File: config.mk
export PLATFORM = ihp-sg13g2
export DESIGN_NAME = timer_multi
export DESIGN_NICKNAME = d
export VERILOG_FILES = /design/src/rtl/timer_multi.sv
export SDC_FILE = /design/constraint.sdc
export NUM_CORES = 1
export LEC_CHECK = 0
export BUFFER_PORTS_ARGS = -buffer_cell sg13g2_buf_2
export CAP_MARGIN = 20
export CORE_MARGIN = 20
export CORE_UTILIZATION = 51
export CTS_BUF_LIST = sg13g2_buf_8
export CTS_CLUSTER_DIAMETER = 40
export DETAILED_ROUTE_END_ITERATION = 6
export HOLD_SLACK_MARGIN = 0.05
export PLACE_DENSITY = 0.82
export SLEW_MARGIN = 20
export SYNTH_ARGS = -nofsm -noshare
export SYNTH_HDL_FRONTEND = slang
export SYNTH_SLANG_ARGS = --single-unit
File: constraint.sdc
create_clock -name clk -period 3 [get_ports clk]
set_input_delay 0.3 -clock clk [delete_from_list [all_inputs] [get_ports clk]]
set_output_delay 0.3 -clock clk [all_outputs]
set_load 0.005 [all_outputs]
File: src/rtl/timer_multi.sv
// NCH independent up-counting timers sharing one tick: periodic/one-shot, sticky IRQ, threshold compare.
// Optional shared tick prescaler and presc port are enabled by defining TIMER_PRESCALER_EN.
module timer_multi #(
   parameter int NCH     = 4,
   parameter int WIDTH   = 32,
   parameter int PRESC_W = 16
) (
   input  logic                 clk,
   input  logic                 rst,
   input  logic [NCH-1:0]       enable,
   input  logic [NCH-1:0]       mode,
   input  logic [NCH-1:0]       borra_irq,
   input  logic [NCH-1:0]       irq_mask,
   input  logic [NCH*WIDTH-1:0] fin_cuenta,
   input  logic [NCH*WIDTH-1:0] threshold,
`ifdef TIMER_PRESCALER_EN
   input  logic [PRESC_W-1:0]   presc,
`endif
   output logic [NCH*WIDTH-1:0] count,
   output logic [NCH-1:0]       irq,
   output logic                 irq_any,
   output logic [NCH-1:0]       out_th,
   output logic [NCH-1:0]       done
);

   logic tick;

`ifdef TIMER_PRESCALER_EN
   logic [PRESC_W-1:0] presc_cnt_reg;
   logic [PRESC_W-1:0] presc_cnt_next;

   // Free-running divider; it reloads on the cycle it matches presc.
   assign tick = (presc_cnt_reg == presc);

   always_comb begin
      presc_cnt_next = presc_cnt_reg + PRESC_W'(1);
      if (tick) begin
         presc_cnt_next = '0;
      end
   end

   always_ff @(posedge clk or posedge rst) begin
      if (rst) begin
         presc_cnt_reg <= '0;
      end else begin
         presc_cnt_reg <= presc_cnt_next;
      end
   end
`else
   // Without the prescaler every clock is a tick.
   assign tick = (PRESC_W > 0);
`endif

   assign irq_any = |(irq & irq_mask);

   genvar gi;
   generate
      for (gi = 0; gi < NCH; gi++) begin : g_ch
         logic [WIDTH-1:0] cnt_reg;
         logic [WIDTH-1:0] cnt_next;
         logic             irq_reg;
         logic             irq_next;
         logic             done_reg;
         logic             done_next;
         logic             en_prev_reg;
         logic             counting;
         logic             terminal;
         logic             rearm;
         logic [WIDTH-1:0] fin_i;
         logic [WIDTH-1:0] th_i;

         assign fin_i    = fin_cuenta[gi*WIDTH +: WIDTH];
         assign th_i     = threshold[gi*WIDTH +: WIDTH];
         assign counting = enable[gi] & ~done_reg & tick;
         // >= keeps the count bounded when fin_cuenta drops below it mid-run.
         assign terminal = counting & (cnt_reg >= fin_i);
         assign rearm    = enable[gi] & ~en_prev_reg;

         always_comb begin
            cnt_next  = cnt_reg;
            irq_next  = irq_reg;
            done_next = done_reg;
            if (terminal) begin
               cnt_next = '0;
            end else if (counting) begin
               cnt_next = cnt_reg + WIDTH'(1);
            end
            // Terminal set takes priority over a simultaneous clear.
            if (terminal) begin
               irq_next = 1'b1;
            end else if (borra_irq[gi]) begin
               irq_next = 1'b0;
            end
            if (terminal && mode[gi]) begin
               done_next = 1'b1;
            end else if (rearm) begin
               done_next = 1'b0;
            end
         end

         always_ff @(posedge clk or posedge rst) begin
            if (rst) begin
               cnt_reg     <= '0;
               irq_reg     <= 1'b0;
               done_reg    <= 1'b0;
               en_prev_reg <= 1'b0;
            end else begin
               cnt_reg     <= cnt_next;
               irq_reg     <= irq_next;
               done_reg    <= done_next;
               en_prev_reg <= enable[gi];
            end
         end

         assign count[gi*WIDTH +: WIDTH] = cnt_reg;
         assign irq[gi]                  = irq_reg;
         assign done[gi]                 = done_reg;
         assign out_th[gi]               = (cnt_reg > th_i);
      end
   endgenerate

endmodule

==> results of run 1 <==
[layer usage]
| layer | vias up | track usage |
|---|---|---|
| Metal5 | - | 0 |
| Metal2 | 6450 | 0.306 |
| Metal1 | 7066 | - |
| Metal3 | 503 | 0.183 |
| Metal4 | 6 | 0.000733 |
[report_power, final]
group / internal [mW] / total [mW] / switching [mW]
sequential: 2.94 / 3.28 / 0.345
combinational: 0.861 / 1.81 / 0.951
clock: 1.20 / 1.82 / 0.613
[cell usage after synthesis]
| master | instances |
|---|---|
| nor3_2 | 3 |
| buf_1 | 120 |
| nor4_2 | 4 |
| dfrbpq_1 | 140 |
| a21oi_1 | 68 |
| inv_1 | 127 |
| nand3b_1 | 12 |
| a21o_1 | 21 |
| xor2_1 | 93 |
| nand2_1 | 118 |
| nor2b_1 | 142 |
| nor4_1 | 73 |
| buf_16 | 3 |
| or3_1 | 4 |
| buf_4 | 13 |
| and4_1 | 14 |
| nor2_2 | 1 |
| and3_1 | 9 |
| nor2_1 | 142 |
| o21ai_1 | 113 |
| or4_1 | 6 |
| nand4_1 | 70 |
| nand3_1 | 71 |
| buf_2 | 51 |
| nand2b_1 | 178 |
| and2_1 | 28 |
| or2_1 | 11 |
| xnor2_1 | 117 |
| buf_8 | 6 |
| nor3_1 | 42 |
| a22oi_1 | 22 |
| a221oi_1 | 45 |
[per-stage QoR]
stage	setup slack [ps]	std cells	hold slack, ps	utilization	cell area [um2]
final	591	2238	102	0.604	27500
after global routing	380	2238	67.5	0.604	27500
after CTS	599	2238	77.6	0.604	27500
after detailed placement	656	2177	316	0.578	26300
after global placement	769	2177	304	0.578	26300
after floorplan	103	1867	282	-	23700
[area by class of cell]
type	instances	area (um2)	share of cell area
multi-input combinational	1407	14300	0.521
sequential	140	6860	0.249
timing repair buffer	503	4410	0.160
clock buffer	49	1160	0.0420
clock inverter	12	65.3	0.00237
inverter	127	691	0.0251
[worst reg2reg max path: stages (launching register included)]
cell	delay [ps]
dfrbpq_1	200
buf_1	160
nand3_1	190
or4_1	300
nor4_2	220
nand3_1	440
nor4_2	350
nand4_1	190
xor2_1	130
nor2_1	50
[cells by family after synthesis]
group           after synthesis
buf+inv                     320
flops                       140
xor+xnor                    210
compound gates              269
simple gates                928
[worst max-delay path by stage]
stage                                     from                         endpoint  slack (ps)
2_1_floorplan                              rst   g_ch[0].cnt_reg[0]$_DFFE_PP0P_         100
3_3_place_gp                    fin_cuenta[94]  g_ch[2].cnt_reg[11]$_DFFE_PP0P_         770
3_5_place_dp                         enable[1]  g_ch[1].cnt_reg[26]$_DFFE_PP0P_         660
4_1_cts        g_ch[2].cnt_reg[22]$_DFFE_PP0P_                        out_th[2]         600
5_1_grt        g_ch[2].cnt_reg[22]$_DFFE_PP0P_                        out_th[2]         380
6_report       g_ch[2].cnt_reg[22]$_DFFE_PP0P_                        out_th[2]         590
==> impl_results.html, run 1 <==
<table>
<tr><th>Metric</th><th>Value</th></tr>
<tr><th colspan="2">Synth</th></tr>
<tr><td>Complex-gate fraction of the synthesized area</td><td>0.118</td></tr>
<tr><td>Number of synthesized register bits</td><td>140</td></tr>
<tr><td>Largest cells by area after synthesis</td><td>dfrbpq_1, xnor2_1, nand2b_1</td></tr>
<tr><td>Total standard cell area after synthesis</td><td>0.0237 mm2</td></tr>
<tr><td>Simple-Gate Fraction of Synth Area</td><td>0.358</td></tr>
<tr><td>Count of cell types in the netlist</td><td>32</td></tr>
<tr><td>Synthesized instance count</td><td>1867</td></tr>
<tr><td>Share of synthesized area spent on multiplexers</td><td>0</td></tr>
<tr><td>Average size of a mapped cell</td><td>12.7 um2</td></tr>
<tr><td>Synthesized-area fraction occupied by xor and xnor cells</td><td>0.129</td></tr>
<tr><td>Main combinational cell family by area after synthesis</td><td>simple AND/OR/NAND/NOR gates</td></tr>
<tr><td>Share of the yosys chip area belonging to registers</td><td>0.290</td></tr>
<tr><td>Yosys Warn Count</td><td>1</td></tr>
<tr><td>Top cell type by total area after synthesis</td><td>dfrbpq_1</td></tr>
<tr><td>Total nets after synthesis</td><td>2141</td></tr>
<tr><td>Area share of the largest cell type after synthesis</td><td>0.290</td></tr>
<tr><th colspan="2">Setup path</th></tr>
<tr><td>Cell depth of the worst flop-to-flop path</td><td>9</td></tr>
<tr><td>RR Endpoint</td><td>g_ch[3].cnt_reg[31]$_DFFE_PP0P_</td></tr>
<tr><td>Required time worst endpoint</td><td>2700 ps</td></tr>
<tr><td>Critical Path Slowest Stage Cell</td><td>dfrbpq_1</td></tr>
<tr><td>Sequence of cells on the critical path</td><td>nor2b_1 &gt; nor4_1 &gt; nand4_1 &gt; nor3_1 &gt; nand4_1 &gt; a221oi_1 &gt; nor4_1 &gt; a221oi_1 &gt; buf_2</td></tr>
<tr><td>Delay of the slowest cell on the worst path</td><td>290 ps</td></tr>
<tr><td>Register-to-register setup slack</td><td>650 ps</td></tr>
<tr><td>Crit path depth</td><td>9</td></tr>
<tr><td>Signal arrival time at the worst endpoint</td><td>2110 ps</td></tr>
<tr><td>Worst Path Buf+Inv</td><td>1</td></tr>
<tr><td>Setup CP Type</td><td>flip-flop to output pin</td></tr>
<tr><td>Crit-path leading delay family</td><td>simple AND/OR/NAND/NOR gates</td></tr>
<tr><td>Critical Path Start Type</td><td>flip-flop</td></tr>
<tr><td>Beginning of the worst register-to-register path</td><td>g_ch[3].cnt_reg[1]$_DFFE_PP0P_</td></tr>
<tr><td>Critical-path maximum fanout</td><td>8</td></tr>
<tr><td>Worst Setup End Kind</td><td>output pin</td></tr>
<tr><th colspan="2">Power and ir drop</th></tr>
<tr><td>Leakage</td><td>1280 nW</td></tr>
<tr><td>IR Drop Worst-Case VDD</td><td>4640 uV</td></tr>
<tr><td>Power density over the cells</td><td>251 mW/mm2</td></tr>
<tr><td>Total power after layout</td><td>6.92 mW</td></tr>
<tr><th colspan="2">Drt</th></tr>
<tr><td>Detailed-routed wire length on Metal3</td><td>26600 um</td></tr>
<tr><td>Length of routed wiring on Metal2</td><td>32200 um</td></tr>
<tr><td>Number of vias per cell after detailed routing</td><td>6.27</td></tr>
<tr><td>Final wirelength</td><td>61300 um</td></tr>
<tr><td>Count of unresolved DRC violations after routing</td><td>0</td></tr>
<tr><td>Metal4 routed wirelength</td><td>2510 um</td></tr>
<tr><td>Wire length per cell</td><td>27.4 um</td></tr>
<tr><td>Remaining number of nets flagged by the antenna check after routing</td><td>0</td></tr>
<tr><td>Starting DRT DRC Count</td><td>865</td></tr>
<tr><td>Highest metal layer used by the detailed router</td><td>Metal5</td></tr>
<tr><td>First-pass DRT Iterations</td><td>5</td></tr>
<tr><td>Routed vias</td><td>14000</td></tr>
<tr><th colspan="2">Die</th></tr>
<tr><td>Starting density of the core</td><td>0.520</td></tr>
<tr><td>Floorplan Core Area</td><td>0.0455 mm2</td></tr>
<tr><td>Tap cell count</td><td>0</td></tr>
<tr><td>Die width</td><td>255 um</td></tr>
<tr><td>I/O pin total</td><td>415</td></tr>
<tr><td>Standard-cell rows</td><td>56</td></tr>
<tr><td>Die Outline Area</td><td>0.0653 mm2</td></tr>
<tr><td>DIE HEIGHT</td><td>255 um</td></tr>
<tr><th colspan="2">STA</th></tr>
<tr><td>Number of max-fanout violations in the final report</td><td>1</td></tr>
<tr><td>Final worst-path cycle share</td><td>0.803</td></tr>
<tr><td>Setup repair after global routing missed its margin</td><td>no</td></tr>
<tr><td>Setup Total Neg Slack</td><td>0 ps</td></tr>
<tr><td>Max-slew violations</td><td>0</td></tr>
<tr><td>Total of endpoints with negative setup slack in the final report</td><td>0</td></tr>
<tr><td>Clock skew</td><td>8.66 ps</td></tr>
<tr><td>Normalized max-slew margin</td><td>0.784</td></tr>
<tr><td>Fin crit period</td><td>2410 ps</td></tr>
<tr><td>Transition at the pin with the smallest max-transition slack</td><td>542 ps</td></tr>
<tr><td>Highest Clock Rate</td><td>415 MHz</td></tr>
<tr><td>Hold violation total from the final report</td><td>0</td></tr>
<tr><th colspan="2">Cells and area</th></tr>
<tr><td>Nets</td><td>2502</td></tr>
<tr><td>Leading cell type in the layout, fill and taps excluded</td><td>buf_2</td></tr>
<tr><td>Count of fill cells added during filler insertion</td><td>2490</td></tr>
<tr><td>Share of final-layout standard cells stronger than drive strength 1</td><td>0.213</td></tr>
<tr><td>Commonest cells after routing, fill and taps aside</td><td>buf_2, nand2b_1, nor2b_1, nor2_1, dfrbpq_1</td></tr>
<tr><td>Flip-flop count of the largest register, all copies and words added</td><td>128</td></tr>
<tr><td>Count of antenna diodes in the layout</td><td>0</td></tr>
<tr><td>Area delta synth-&gt;final</td><td>16.2%</td></tr>
<tr><th colspan="2">Clock network</th></tr>
<tr><td>Clock latency at the later pin of the worst-skew pair</td><td>300 ps</td></tr>
<tr><td>Count of clock tree sinks</td><td>140</td></tr>
<tr><td>Clock Tree Buf Depth</td><td>3</td></tr>
<tr><td>Post-CTS Repair Setup Buffers</td><td>0</td></tr>
<tr><td>CTS tree</td><td>built</td></tr>
<tr><td>Count of cells resized by post-cts repair</td><td>0</td></tr>
<tr><td>Number of hold buffers added after CTS</td><td>0</td></tr>
<tr><td>CTS H-tree lvls</td><td>5</td></tr>
<tr><td>CTS root buf</td><td>buf_8</td></tr>
<tr><td>CTS buffer count</td><td>49</td></tr>
<tr><td>CTS clk-pin slew, worst paths</td><td>30 ps</td></tr>
<tr><th colspan="2">Place</th></tr>
<tr><td>Final HPWL DP</td><td>51300 um</td></tr>
<tr><td>Placer Congestion</td><td>0.605</td></tr>
<tr><td>Buffers on Ports</td><td>414</td></tr>
<tr><th colspan="2">GRT</th></tr>
<tr><td>Wire length of the first global-routing pass</td><td>93200 um</td></tr>
<tr><td>Gr usage total</td><td>0.119</td></tr>
<tr><td>Initial antenna violation count</td><td>0</td></tr>
<tr><td>Maximum number of pins on one net before global-route repair</td><td>17</td></tr>
<tr><td>Number of global-route vias before repair</td><td>13500</td></tr>
<tr><td>Total overflow reported by the global router</td><td>0</td></tr>
<tr><th colspan="2">Worst hold path</th></tr>
<tr><td>Worst Min Path Start</td><td>enable[1]</td></tr>
<tr><td>Min-Delay Path Depth</td><td>1</td></tr>
<tr><td>Endpoint, Worst Hold</td><td>g_ch[1].en_prev_reg$_DFF_PP0_</td></tr>
<tr><td>Classification of the worst-slack hold path</td><td>input pin to flip-flop</td></tr>
<tr><th colspan="2">Status</th></tr>
<tr><td>Violated checks</td><td>max-fanout violations</td></tr>
<tr><td>Status</td><td>complete, but fails checks</td></tr>
<tr><th colspan="2">Job</th></tr>
<tr><td>Total of max-cap violations</td><td>0</td></tr>
</table>
Note: power is estimated with default switching activity, not from simulation.
==> run 2: changes to the inputs <==
--- a/config.mk
+++ b/config.mk
@@ -5,15 +5,16 @@
 export SDC_FILE = /design/constraint.sdc
 export NUM_CORES = 1
 export LEC_CHECK = 0
+export ABC_AREA = 1
 export BUFFER_PORTS_ARGS = -buffer_cell sg13g2_buf_2
 export CAP_MARGIN = 20
 export CORE_MARGIN = 20
-export CORE_UTILIZATION = 51
+export CORE_UTILIZATION = 50
 export CTS_BUF_LIST = sg13g2_buf_8
 export CTS_CLUSTER_DIAMETER = 40
 export DETAILED_ROUTE_END_ITERATION = 6
 export HOLD_SLACK_MARGIN = 0.05
-export PLACE_DENSITY = 0.82
+export PLACE_DENSITY = 0.81
 export SLEW_MARGIN = 20
 export SYNTH_ARGS = -nofsm -noshare
 export SYNTH_HDL_FRONTEND = slang
==> constraint.sdc (replaced) <==
create_clock -name clk -period 2.1 [get_ports clk]
set_input_delay 0.21 -clock clk [delete_from_list [all_inputs] [get_ports clk]]
set_output_delay 0.21 -clock clk [all_outputs]
set_load 0.005 [all_outputs]
==> run 2 against run 1 <==
The run still ends with max-fanout violations unresolved; via count is 1.3% lower; largest power group unchanged; highest routed layer unchanged; critical path type is now flip-flop to flip-flop; sequential power grew 49%; count of clock-buffer cells in the layout stayed put.
==> impl_results.html, run 2 <==
<table>
<tr><th>Metric</th><th>Value</th></tr>
<tr><th colspan="2">Status</th></tr>
<tr><td>Status</td><td>complete, but fails checks</td></tr>
<tr><td>Violated checks</td><td>max-fanout violations</td></tr>
<tr><th colspan="2">STA</th></tr>
<tr><td>Number of max-fanout violations in the final report</td><td>1 (unchanged)</td></tr>
<tr><td>Normalized max-slew margin</td><td>0.871 (+0.0873)</td></tr>
<tr><td>Hold violation total from the final report</td><td>0 (unchanged)</td></tr>
<tr><td>Clock skew</td><td>8.39 ps (-0.269 ps)</td></tr>
<tr><td>Total of endpoints with negative setup slack in the final report</td><td>0 (unchanged)</td></tr>
<tr><td>Highest Clock Rate</td><td>478 MHz</td></tr>
<tr><td>Final worst hold slack</td><td>92.0 ps (-10.3 ps)</td></tr>
<tr><td>Max-slew violations</td><td>0 (unchanged)</td></tr>
<tr><td>Final worst-path cycle share</td><td>0.996</td></tr>
<tr><td>Fin crit period</td><td>2090 ps</td></tr>
<tr><td>Setup Total Neg Slack</td><td>0 ps (unchanged)</td></tr>
<tr><td>Transition at the pin with the smallest max-transition slack</td><td>324 ps (-219 ps)</td></tr>
<tr><td>Setup repair after global routing missed its margin</td><td>yes</td></tr>
<tr><th colspan="2">Synth</th></tr>
<tr><td>Most frequent cell after synthesis</td><td>inv_1</td></tr>
<tr><td>Share of the yosys chip area belonging to registers</td><td>0.316 (+0.0262)</td></tr>
<tr><td>Post-synth top cells</td><td>inv_1, nor2_1, nand2_1</td></tr>
<tr><td>Top cell type by total area after synthesis</td><td>dfrbpq_1</td></tr>
<tr><td>Total standard cell area after synthesis</td><td>0.0217 mm2 (-8.3%)</td></tr>
<tr><td>Count of cell types in the netlist</td><td>35 (+9.4%)</td></tr>
<tr><td>Complex-gate fraction of the synthesized area</td><td>0.136 (+0.0179)</td></tr>
<tr><td>Total nets after synthesis</td><td>2191 (+2.3%)</td></tr>
<tr><td>Largest cells by area after synthesis</td><td>dfrbpq_1, nor2_1, inv_1</td></tr>
<tr><td>Share of synthesized area spent on multiplexers</td><td>0 (unchanged)</td></tr>
<tr><td>Simple-Gate Fraction of Synth Area</td><td>0.342 (-0.0166)</td></tr>
<tr><td>Average size of a mapped cell</td><td>11.3 um2 (-11%)</td></tr>
<tr><td>Synthesized instance count</td><td>1917 (+2.7%)</td></tr>
<tr><td>Main combinational cell family by area after synthesis</td><td>simple AND/OR/NAND/NOR gates</td></tr>
<tr><td>Synthesized-area fraction occupied by xor and xnor cells</td><td>0.0501 (-0.0786)</td></tr>
<tr><td>Area share of the largest cell type after synthesis</td><td>0.316 (+0.0262)</td></tr>
<tr><td>Most instantiated flip-flop cell in the synthesis netlist</td><td>dfrbpq_1</td></tr>
<tr><td>Number of synthesized register bits</td><td>140 (unchanged)</td></tr>
<tr><td>Yosys Warn Count</td><td>1 (unchanged)</td></tr>
<tr><th colspan="2">Setup path</th></tr>
<tr><td>Crit path depth</td><td>21 (+12)</td></tr>
<tr><td>RR Endpoint</td><td>g_ch[2].cnt_reg[8]$_DFFE_PP0P_</td></tr>
<tr><td>Signal arrival time at the worst endpoint</td><td>2250 ps (+140 ps)</td></tr>
<tr><td>Most repeated library cell on the critical path</td><td>buf_1</td></tr>
<tr><td>Crit-path leading delay family</td><td>buffers and inverters</td></tr>
<tr><td>Delay of the slowest cell on the worst path</td><td>210 ps (-80 ps)</td></tr>
<tr><td>Required time worst endpoint</td><td>2260 ps (-440 ps)</td></tr>
<tr><td>Critical-path maximum fanout</td><td>3 (-5)</td></tr>
<tr><td>Critical Path Slowest Stage Cell</td><td>dfrbpq_2</td></tr>
<tr><td>Beginning of the worst register-to-register path</td><td>g_ch[2].cnt_reg[1]$_DFFE_PP0P_</td></tr>
<tr><td>Register-to-register setup slack</td><td>8 ps (-640 ps)</td></tr>
<tr><td>Worst Setup End Kind</td><td>flip-flop</td></tr>
<tr><td>Sequence of cells on the critical path</td><td>inv_8 &gt; nor3_2 &gt; nand3_1 &gt; nor2_2 &gt; buf_1 &gt; buf_1 &gt; buf_1 &gt; buf_1 &gt; buf_1 &gt; buf_1 &gt; buf_1 &gt; buf_1 &gt; buf_1 &gt; buf_1 &gt; buf_1 &gt; buf_1 &gt; buf_1 &gt; buf_1 &gt; buf_1 &gt; nor2_1 &gt; nor3_1</td></tr>
<tr><td>Setup CP Type</td><td>flip-flop to flip-flop</td></tr>
<tr><td>Worst Path Buf+Inv</td><td>16 (+15)</td></tr>
<tr><td>Cell depth of the worst flop-to-flop path</td><td>21 (+12)</td></tr>
<tr><td>Critical Path Start Type</td><td>flip-flop</td></tr>
<tr><th colspan="2">Die</th></tr>
<tr><td>Die width</td><td>248 um (-2.8%)</td></tr>
<tr><td>Starting density of the core</td><td>0.512 (-0.00828)</td></tr>
<tr><td>Standard-cell rows</td><td>54 (-3.6%)</td></tr>
<tr><td>Tap cell count</td><td>0 (unchanged)</td></tr>
<tr><td>Die Outline Area</td><td>0.0617 mm2 (-5.5%)</td></tr>
<tr><td>Floorplan Core Area</td><td>0.0424 mm2 (-6.8%)</td></tr>
<tr><td>DIE HEIGHT</td><td>248 um (-2.8%)</td></tr>
<tr><td>I/O pin total</td><td>415 (unchanged)</td></tr>
<tr><th colspan="2">Cells and area</th></tr>
<tr><td>Flip-flop count of the largest register, all copies and words added</td><td>128 (unchanged)</td></tr>
<tr><td>Count of antenna diodes in the layout</td><td>0 (unchanged)</td></tr>
<tr><td>Share of final-layout standard cells stronger than drive strength 1</td><td>0.224 (+0.0111)</td></tr>
<tr><td>Count of fill cells added during filler insertion</td><td>2333 (-6.3%)</td></tr>
<tr><td>Area delta synth-&gt;final</td><td>22.6%</td></tr>
<tr><td>Commonest cells after routing, fill and taps aside</td><td>buf_2, inv_1, nor2_1, nand2_1, dfrbpq_1</td></tr>
<tr><td>Leading cell type in the layout, fill and taps excluded</td><td>buf_2</td></tr>
<tr><td>Nets</td><td>2654 (+6.1%)</td></tr>
<tr><th colspan="2">Clock network</th></tr>
<tr><td>CTS H-tree lvls</td><td>5 (unchanged)</td></tr>
<tr><td>Count of clock tree sinks</td><td>140 (unchanged)</td></tr>
<tr><td>CTS tree</td><td>built</td></tr>
<tr><td>Clock latency at the later pin of the worst-skew pair</td><td>310 ps (about the same)</td></tr>
<tr><td>CTS clk-pin slew, worst paths</td><td>30 ps (about the same)</td></tr>
<tr><td>Clock Tree Buf Depth</td><td>3 (unchanged)</td></tr>
<tr><td>CTS root buf</td><td>buf_8</td></tr>
<tr><td>CTS buffer count</td><td>49 (unchanged)</td></tr>
<tr><th colspan="2">GRT</th></tr>
<tr><td>Number of global-route vias before repair</td><td>13200 (-2.1%)</td></tr>
<tr><td>Wire length of the first global-routing pass</td><td>88300 um (-5.3%)</td></tr>
<tr><td>Gr usage total</td><td>0.121 (+0.00203)</td></tr>
<tr><td>Initial antenna violation count</td><td>0 (unchanged)</td></tr>
<tr><td>Total overflow reported by the global router</td><td>0 (unchanged)</td></tr>
<tr><td>Maximum number of pins on one net before global-route repair</td><td>17 (unchanged)</td></tr>
<tr><th colspan="2">Drt</th></tr>
<tr><td>Starting DRT DRC Count</td><td>910 (+5.2%)</td></tr>
<tr><td>Number of vias per cell after detailed routing</td><td>5.79 (-7.6%)</td></tr>
<tr><td>Remaining number of nets flagged by the antenna check after routing</td><td>0 (unchanged)</td></tr>
<tr><td>Final wirelength</td><td>59700 um (-2.7%)</td></tr>
<tr><td>Count of unresolved DRC violations after routing</td><td>0 (unchanged)</td></tr>
<tr><td>Wire length per cell</td><td>25.0 um (-8.9%)</td></tr>
<tr><td>Routed vias</td><td>13800 (-1.3%)</td></tr>
<tr><td>First-pass DRT Iterations</td><td>5 (unchanged)</td></tr>
<tr><th colspan="2">Power and ir drop</th></tr>
<tr><td>Power density over the cells</td><td>395 mW/mm2 (+57%)</td></tr>
<tr><td>Leakage</td><td>1130 nW (-12%)</td></tr>
<tr><td>IR Drop Worst-Case VDD</td><td>6020 uV (+30%)</td></tr>
<tr><th colspan="2">Worst hold path</th></tr>
<tr><td>Worst Min Path Start</td><td>mode[3]</td></tr>
<tr><td>Classification of the worst-slack hold path</td><td>input pin to flip-flop</td></tr>
<tr><td>Min-Delay Path Depth</td><td>3 (+2)</td></tr>
<tr><td>Endpoint, Worst Hold</td><td>g_ch[3].done_reg$_DFFE_PP0P_</td></tr>
<tr><th colspan="2">Place</th></tr>
<tr><td>Final HPWL DP</td><td>49600 um (-3.5%)</td></tr>
<tr><td>Placer Congestion</td><td>0.605 (about the same)</td></tr>
<tr><td>Buffers on Ports</td><td>414 (unchanged)</td></tr>
<tr><th colspan="2">Job</th></tr>
<tr><td>Total of max-cap violations</td><td>0 (unchanged)</td></tr>
</table>
==> run 2: cell count changes in the layout (fill, tap and decap cells not counted), sizes merged, moves of 85 or more <==
cell    change
a22oi      +85
nor2b     -107
inv       +259
nand2     +126
nand2b    -141
nor2      +187
xor2       -91
==> run 2: worst max-delay path by stage <==
stage / start / end / slack [ps]
6_report: g_ch[2].cnt_reg[1]$_DFFE_PP0P_ / g_ch[2].cnt_reg[8]$_DFFE_PP0P_ / 8
3_3_place_gp: enable[2] / g_ch[2].cnt_reg[30]$_DFFE_PP0P_ / 150
2_1_floorplan: g_ch[2].cnt_reg[3]$_DFFE_PP0P_ / g_ch[2].cnt_reg[30]$_DFFE_PP0P_ / 250
4_1_cts: g_ch[3].cnt_reg[29]$_DFFE_PP0P_ / out_th[3] / 10
5_1_grt: g_ch[2].cnt_reg[1]$_DFFE_PP0P_ / g_ch[2].cnt_reg[31]$_DFFE_PP0P_ / -150
3_5_place_dp: g_ch[3].cnt_reg[2]$_DFFE_PP0P_ / g_ch[3].cnt_reg[19]$_DFFE_PP0P_ / 40
==> run 2: worst register-to-register path, stage delays in order, from the launching register on <==
cell,delay [ps]
dfrbpq_2,210
inv_8,30
nor3_2,100
nand3_1,190
nor2_2,150
buf_1,100
buf_1,70
buf_1,60
buf_1,70
buf_1,70
buf_1,70
buf_1,80
buf_1,70
buf_1,70
buf_1,80
buf_1,80
buf_1,60
buf_1,70
buf_1,60
buf_1,80
nor2_1,40
nor3_1,130
==> run 2: repair_timing <==
action | 4_1_cts | 5_1_grt
endpoints found under the hold margin | 8 | 0
setup endpoints to repair | 0 | 98
setup buffers | 0 | 47
resized for setup | 0 | 41
hold buffers | 8 | 0
==> run 2: report_power, final <==
| group | switching [mW] | internal (mW) |
|---|---|---|
| Clock | 0.909 | 1.72 |
| Combinational | 1.72 | 1.28 |
| Sequential | 0.461 | 4.42 |
==> run 2: kinds of logic (layout without fill, tap and decap cells) <==
family | count (synthesis) | in the layout
buffers and inverters | 507 | 980
flip-flops | 140 | 140
XOR/XNOR | 75 | 75
AND/OR/NAND/NOR | 901 | 901
AO/OA/AOI/OAI | 294 | 294
==> run 2: layer usage <==
layer / global-route usage / vias to the layer above / wire (um)
Metal1: - / 7099 / -
Metal2: 0.296 / 6260 / 30100
Metal3: 0.197 / 482 / 26900
Metal4: 0.00312 / 4 / 2620
Metal5: 0 / - / 22
==> run 2: through the flow <==
step | power (mW) | worst slack [ps] | utilization | cells | instance area [um2]
after floorplan | 6.80 | 249 | - | 1917 | 21700
after global placement | 7.71 | 147 | 0.584 | 2275 | 24800
after detailed placement | 7.82 | 35.2 | 0.584 | 2275 | 24800
after CTS | 10.5 | 11.0 | 0.616 | 2344 | 26100
after global routing | 11.1 | -146 | 0.627 | 2390 | 26600
final | 10.5 | 8.43 | 0.627 | 2390 | 26600
==> run 2: area by class of cell <==
class	count	area [um2]	area share
flip-flops and latches	140	6870	0.258
clock inverters	12	65.3	0.00245
repair buffers	533	4750	0.178
inverters	386	2190	0.0823
multi-input cells	1270	11600	0.435
clock buffers	49	1160	0.0434
==> run 3: changes to the inputs <==
==> constraint.sdc (replaced) <==
create_clock -name clk -period 2.1 [get_ports clk]
set_input_delay 0.525 -clock clk [delete_from_list [all_inputs] [get_ports clk]]
set_output_delay 0.525 -clock clk [all_outputs]
set_load 0.005 [all_outputs]
==> run 3 against run 2 <==
The flow finishes with violations (max-fanout violations, negative setup slack); sequential share of layout area decreased by 0.72 points; maximum frequency shrank 5.1%; clock power barely moved; die area unchanged; final area increased by 3.6%; worst setup slack worse by 110 ps; utilization is 2.3 points higher; combinational power up 9.6%; hold slack gained 210 ps; non-clock buffer count rose by 73.
==> impl_results.html, run 3 (same netlist as run 2, synthesis figures left out) <==
<table>
<tr><th>Metric</th><th>Value</th></tr>
<tr><th colspan="2">Drt</th></tr>
<tr><td>Routed vias</td><td>14300 (+3.5%)</td></tr>
<tr><td>Count of unresolved DRC violations after routing</td><td>0 (unchanged)</td></tr>
<tr><td>Number of vias per cell after detailed routing</td><td>5.82 (+0.46%)</td></tr>
<tr><td>Starting DRT DRC Count</td><td>922 (+1.3%)</td></tr>
<tr><td>First-pass DRT Iterations</td><td>6 (+1)</td></tr>
<tr><td>Remaining number of nets flagged by the antenna check after routing</td><td>0 (unchanged)</td></tr>
<tr><td>Wire length per cell</td><td>25.1 um (+0.34%)</td></tr>
<tr><td>Final wirelength</td><td>61700 um (+3.4%)</td></tr>
<tr><th colspan="2">Cells and area</th></tr>
<tr><td>Commonest cells after routing, fill and taps aside</td><td>buf_2, inv_1, nor2_1, nand2_1, buf_1</td></tr>
<tr><td>Post-route design area</td><td>0.0276 mm2 (+3.6%)</td></tr>
<tr><td>Reg area</td><td>0.00692 mm2 (+0.77%)</td></tr>
<tr><td>Count of fill cells added during filler insertion</td><td>2265 (-2.9%)</td></tr>
<tr><td>Non-Filler Instances</td><td>2463 (+3.1%)</td></tr>
<tr><td>Flip-flop count of the largest register, all copies and words added</td><td>128 (unchanged)</td></tr>
<tr><td>Nets</td><td>2727 (+2.8%)</td></tr>
<tr><td>Area used by multi-input combinational logic</td><td>0.0117 mm2 (+1.2%)</td></tr>
<tr><td>Leading cell type in the layout, fill and taps excluded</td><td>buf_2</td></tr>
<tr><td>Area delta synth-&gt;final</td><td>27.0%</td></tr>
<tr><td>Count of antenna diodes in the layout</td><td>0 (unchanged)</td></tr>
<tr><td>Share of final-layout standard cells stronger than drive strength 1</td><td>0.251 (+0.0271)</td></tr>
<tr><th colspan="2">Worst hold path</th></tr>
<tr><td>Classification of the worst-slack hold path</td><td>flip-flop to flip-flop</td></tr>
<tr><td>Worst Min Path Start</td><td>g_ch[2].irq_reg$_DFFE_PP0P_</td></tr>
<tr><th colspan="2">Die</th></tr>
<tr><td>I/O pin total</td><td>415 (unchanged)</td></tr>
<tr><td>Die width</td><td>248 um (unchanged)</td></tr>
<tr><td>Tap cell count</td><td>0 (unchanged)</td></tr>
<tr><td>Die Outline Area</td><td>0.0617 mm2 (unchanged)</td></tr>
<tr><td>Standard-cell rows</td><td>54 (unchanged)</td></tr>
<tr><td>DIE HEIGHT</td><td>248 um (unchanged)</td></tr>
<tr><td>Floorplan Core Area</td><td>0.0424 mm2 (unchanged)</td></tr>
<tr><td>Starting density of the core</td><td>0.512 (unchanged)</td></tr>
<tr><th colspan="2">Power and ir drop</th></tr>
<tr><td>IR Drop Worst-Case VDD</td><td>18500 uV (+210%)</td></tr>
<tr><td>Total power after layout</td><td>10.9 mW (+3.6%)</td></tr>
<tr><td>Leakage</td><td>1090 nW (-3.6%)</td></tr>
<tr><td>Gate power share</td><td>0.303 (+0.017)</td></tr>
<tr><td>Sequential share of power</td><td>0.457 (-0.007)</td></tr>
<tr><td>Switching power as a share of total power</td><td>0.298 (+0.00437)</td></tr>
<tr><td>Switching pwr</td><td>3.25 mW (+5.1%)</td></tr>
<tr><td>Int Pwr</td><td>7.65 mW (+2.9%)</td></tr>
<tr><td>Power share of the clock group</td><td>0.240 (-0.010)</td></tr>
<tr><td>Power density over the cells</td><td>395 mW/mm2 (about the same)</td></tr>
<tr><th colspan="2">STA</th></tr>
<tr><td>Total of endpoints with negative setup slack in the final report</td><td>4 (+4)</td></tr>
<tr><td>Max-slew violations</td><td>0 (unchanged)</td></tr>
<tr><td>Final worst-path cycle share</td><td>1.05 (+0.0535)</td></tr>
<tr><td>Number of max-fanout violations in the final report</td><td>1 (unchanged)</td></tr>
<tr><td>Normalized max-slew margin</td><td>0.880 (+0.00869)</td></tr>
<tr><td>Hold violation total from the final report</td><td>0 (unchanged)</td></tr>
<tr><td>Highest Clock Rate</td><td>454 MHz (-5.1%)</td></tr>
<tr><td>Final worst hold slack</td><td>301 ps (+209 ps)</td></tr>
<tr><td>Fin crit period</td><td>2200 ps (+112 ps)</td></tr>
<tr><td>Setup repair after global routing missed its margin</td><td>yes</td></tr>
<tr><td>Transition at the pin with the smallest max-transition slack</td><td>302 ps (-21.8 ps)</td></tr>
<tr><td>Final WS setup</td><td>-104 ps (-112 ps)</td></tr>
<tr><td>Clock skew</td><td>12.5 ps (+4.13 ps)</td></tr>
<tr><th colspan="2">Place</th></tr>
<tr><td>Buffers on Ports</td><td>414 (unchanged)</td></tr>
<tr><td>Placed cell areas</td><td>0.0253 mm2 (+2.0%)</td></tr>
<tr><td>Placed cell count</td><td>2341 (+2.9%)</td></tr>
<tr><td>Final HPWL DP</td><td>50500 um (+2.0%)</td></tr>
<tr><td>Placer Congestion</td><td>0.611 (+0.94%)</td></tr>
<tr><th colspan="2">Clock network</th></tr>
<tr><td>CTS H-tree lvls</td><td>5 (unchanged)</td></tr>
<tr><td>CTS clk-pin slew, worst paths</td><td>20 ps (about the same)</td></tr>
<tr><td>Count of clock tree sinks</td><td>140 (unchanged)</td></tr>
<tr><td>Clock Tree Buf Depth</td><td>3 (unchanged)</td></tr>
<tr><td>CTS buffer count</td><td>49 (unchanged)</td></tr>
<tr><td>Clock latency at the later pin of the worst-skew pair</td><td>310 ps (about the same)</td></tr>
<tr><td>CTS tree</td><td>built</td></tr>
<tr><td>CTS root buf</td><td>buf_8</td></tr>
<tr><th colspan="2">Setup path</th></tr>
<tr><td>Critical Path Start Type</td><td>input pin</td></tr>
<tr><td>Setup CP Type</td><td>input pin to output pin</td></tr>
<tr><td>Signal arrival time at the worst endpoint</td><td>1680 ps (-570 ps)</td></tr>
<tr><td>Delay of the slowest cell on the worst path</td><td>130 ps (-80 ps)</td></tr>
<tr><td>Critical Path Slowest Stage Cell</td><td>nor3_2</td></tr>
<tr><td>Critical-path maximum fanout</td><td>2 (-1)</td></tr>
<tr><td>Setup crit start</td><td>threshold[36]</td></tr>
<tr><td>Most repeated library cell on the critical path</td><td>nand2_1</td></tr>
<tr><td>Required time worst endpoint</td><td>1570 ps (-690 ps)</td></tr>
<tr><td>Crit-path leading delay family</td><td>simple AND/OR/NAND/NOR gates</td></tr>
<tr><td>Worst Path Buf+Inv</td><td>3 (-13)</td></tr>
<tr><td>Sequence of cells on the critical path</td><td>buf_16 &gt; inv_8 &gt; nand2_2 &gt; o21ai_1 &gt; nor3_2 &gt; and2_1 &gt; nand2b_1 &gt; nand3_1 &gt; nand2_1 &gt; o21ai_1 &gt; nand2_1 &gt; a21oi_2 &gt; o21ai_1 &gt; nand2_1 &gt; nand2_1 &gt; a22oi_1 &gt; buf_2</td></tr>
<tr><td>Worst Setup End Kind</td><td>output pin</td></tr>
<tr><td>Beginning of the worst register-to-register path</td><td>g_ch[2].cnt_reg[3]$_DFFE_PP0P_</td></tr>
<tr><th colspan="2">Job</th></tr>
<tr><td>Total of max-cap violations</td><td>0 (unchanged)</td></tr>
<tr><th colspan="2">GRT</th></tr>
<tr><td>Total overflow reported by the global router</td><td>0 (unchanged)</td></tr>
<tr><td>Number of global-route vias before repair</td><td>13700 (+3.7%)</td></tr>
<tr><td>Gr usage total</td><td>0.125 (+0.00414)</td></tr>
<tr><td>Initial antenna violation count</td><td>0 (unchanged)</td></tr>
<tr><td>Maximum number of pins on one net before global-route repair</td><td>17 (unchanged)</td></tr>
<tr><td>Wire length of the first global-routing pass</td><td>91800 um (+3.9%)</td></tr>
<tr><th colspan="2">Status</th></tr>
<tr><td>Violated checks</td><td>max-fanout violations, negative setup slack</td></tr>
<tr><td>Status</td><td>complete, but fails checks</td></tr>
</table>
-- run 3: routing by layer --
layer   global-route usage  part of all wire  up-vias  wire [um]
Metal1                   -                 -     7270          -
Metal2               0.312              0.51     6471      31500
Metal3               0.198              0.44      589      27000
Metal4             0.00439             0.052        4       3210
Metal5                   0           0.00031        -         19
-- run 3: area by class of cell --
class                   instances  share of cell area
flip-flops and latches        140               0.251
clock buffers                  49              0.0419
inverters                     386              0.0824
repair buffers                606               0.197
clock inverters                12             0.00237
multi-input cells            1270               0.425
-- run 3: power by group through the flow --
stage | Sequential (mW) | Combinational (mW) | Clock, mW
3_5_place_dp | 4.95 | 2.96 | 0
3_3_place_gp | 4.92 | 2.85 | 0
4_1_cts | 4.94 | 3.12 | 2.62
2_1_floorplan | 4.68 | 2.12 | 0
5_1_grt | 5.04 | 3.63 | 2.76
6_report | 4.99 | 3.30 | 2.61
-- run 3: final timing paths --
kind,to,slack [ps],cells after the start
min in group asynchronous,g_ch[3].cnt_reg[12]$_DFFE_PP0P_,630,3
hold / removal,g_ch[2].irq_reg$_DFFE_PP0P_,300,2
max in group asynchronous,g_ch[0].cnt_reg[24]$_DFFE_PP0P_,1010,5
hold reg to reg,g_ch[2].irq_reg$_DFFE_PP0P_,300,2
setup / recovery,out_th[1],-100,17
setup reg to reg,g_ch[2].cnt_reg[30]$_DFFE_PP0P_,120,16
-- run 3: metrics by stage --
| stage | util | worst slack [ps] | TNS, ps |
|---|---|---|---|
| 6_report | 0.650 | -104 | -290 |
| 5_1_grt | 0.650 | -196 | -1020 |
| 4_1_cts | 0.637 | -79.7 | -222 |
| 3_5_place_dp | 0.596 | -215 | -2550 |
| 3_3_place_gp | 0.596 | -163 | -770 |
| 2_1_floorplan | - | 21.6 | 0 |
-- run 3: worst min-delay path, stage by stage (launching register included) --
cell	delay [ps]
dfrbpq_1	180
inv_1	40
o21ai_1	50
-- run 3: timing repair --
action                                 CTS  global route
setup buffers                           30            33
pin swaps                               25            41
resized for setup                       63            66
setup endpoints to repair                4            85
hold buffers                             0             0
endpoints found under the hold margin    0             0
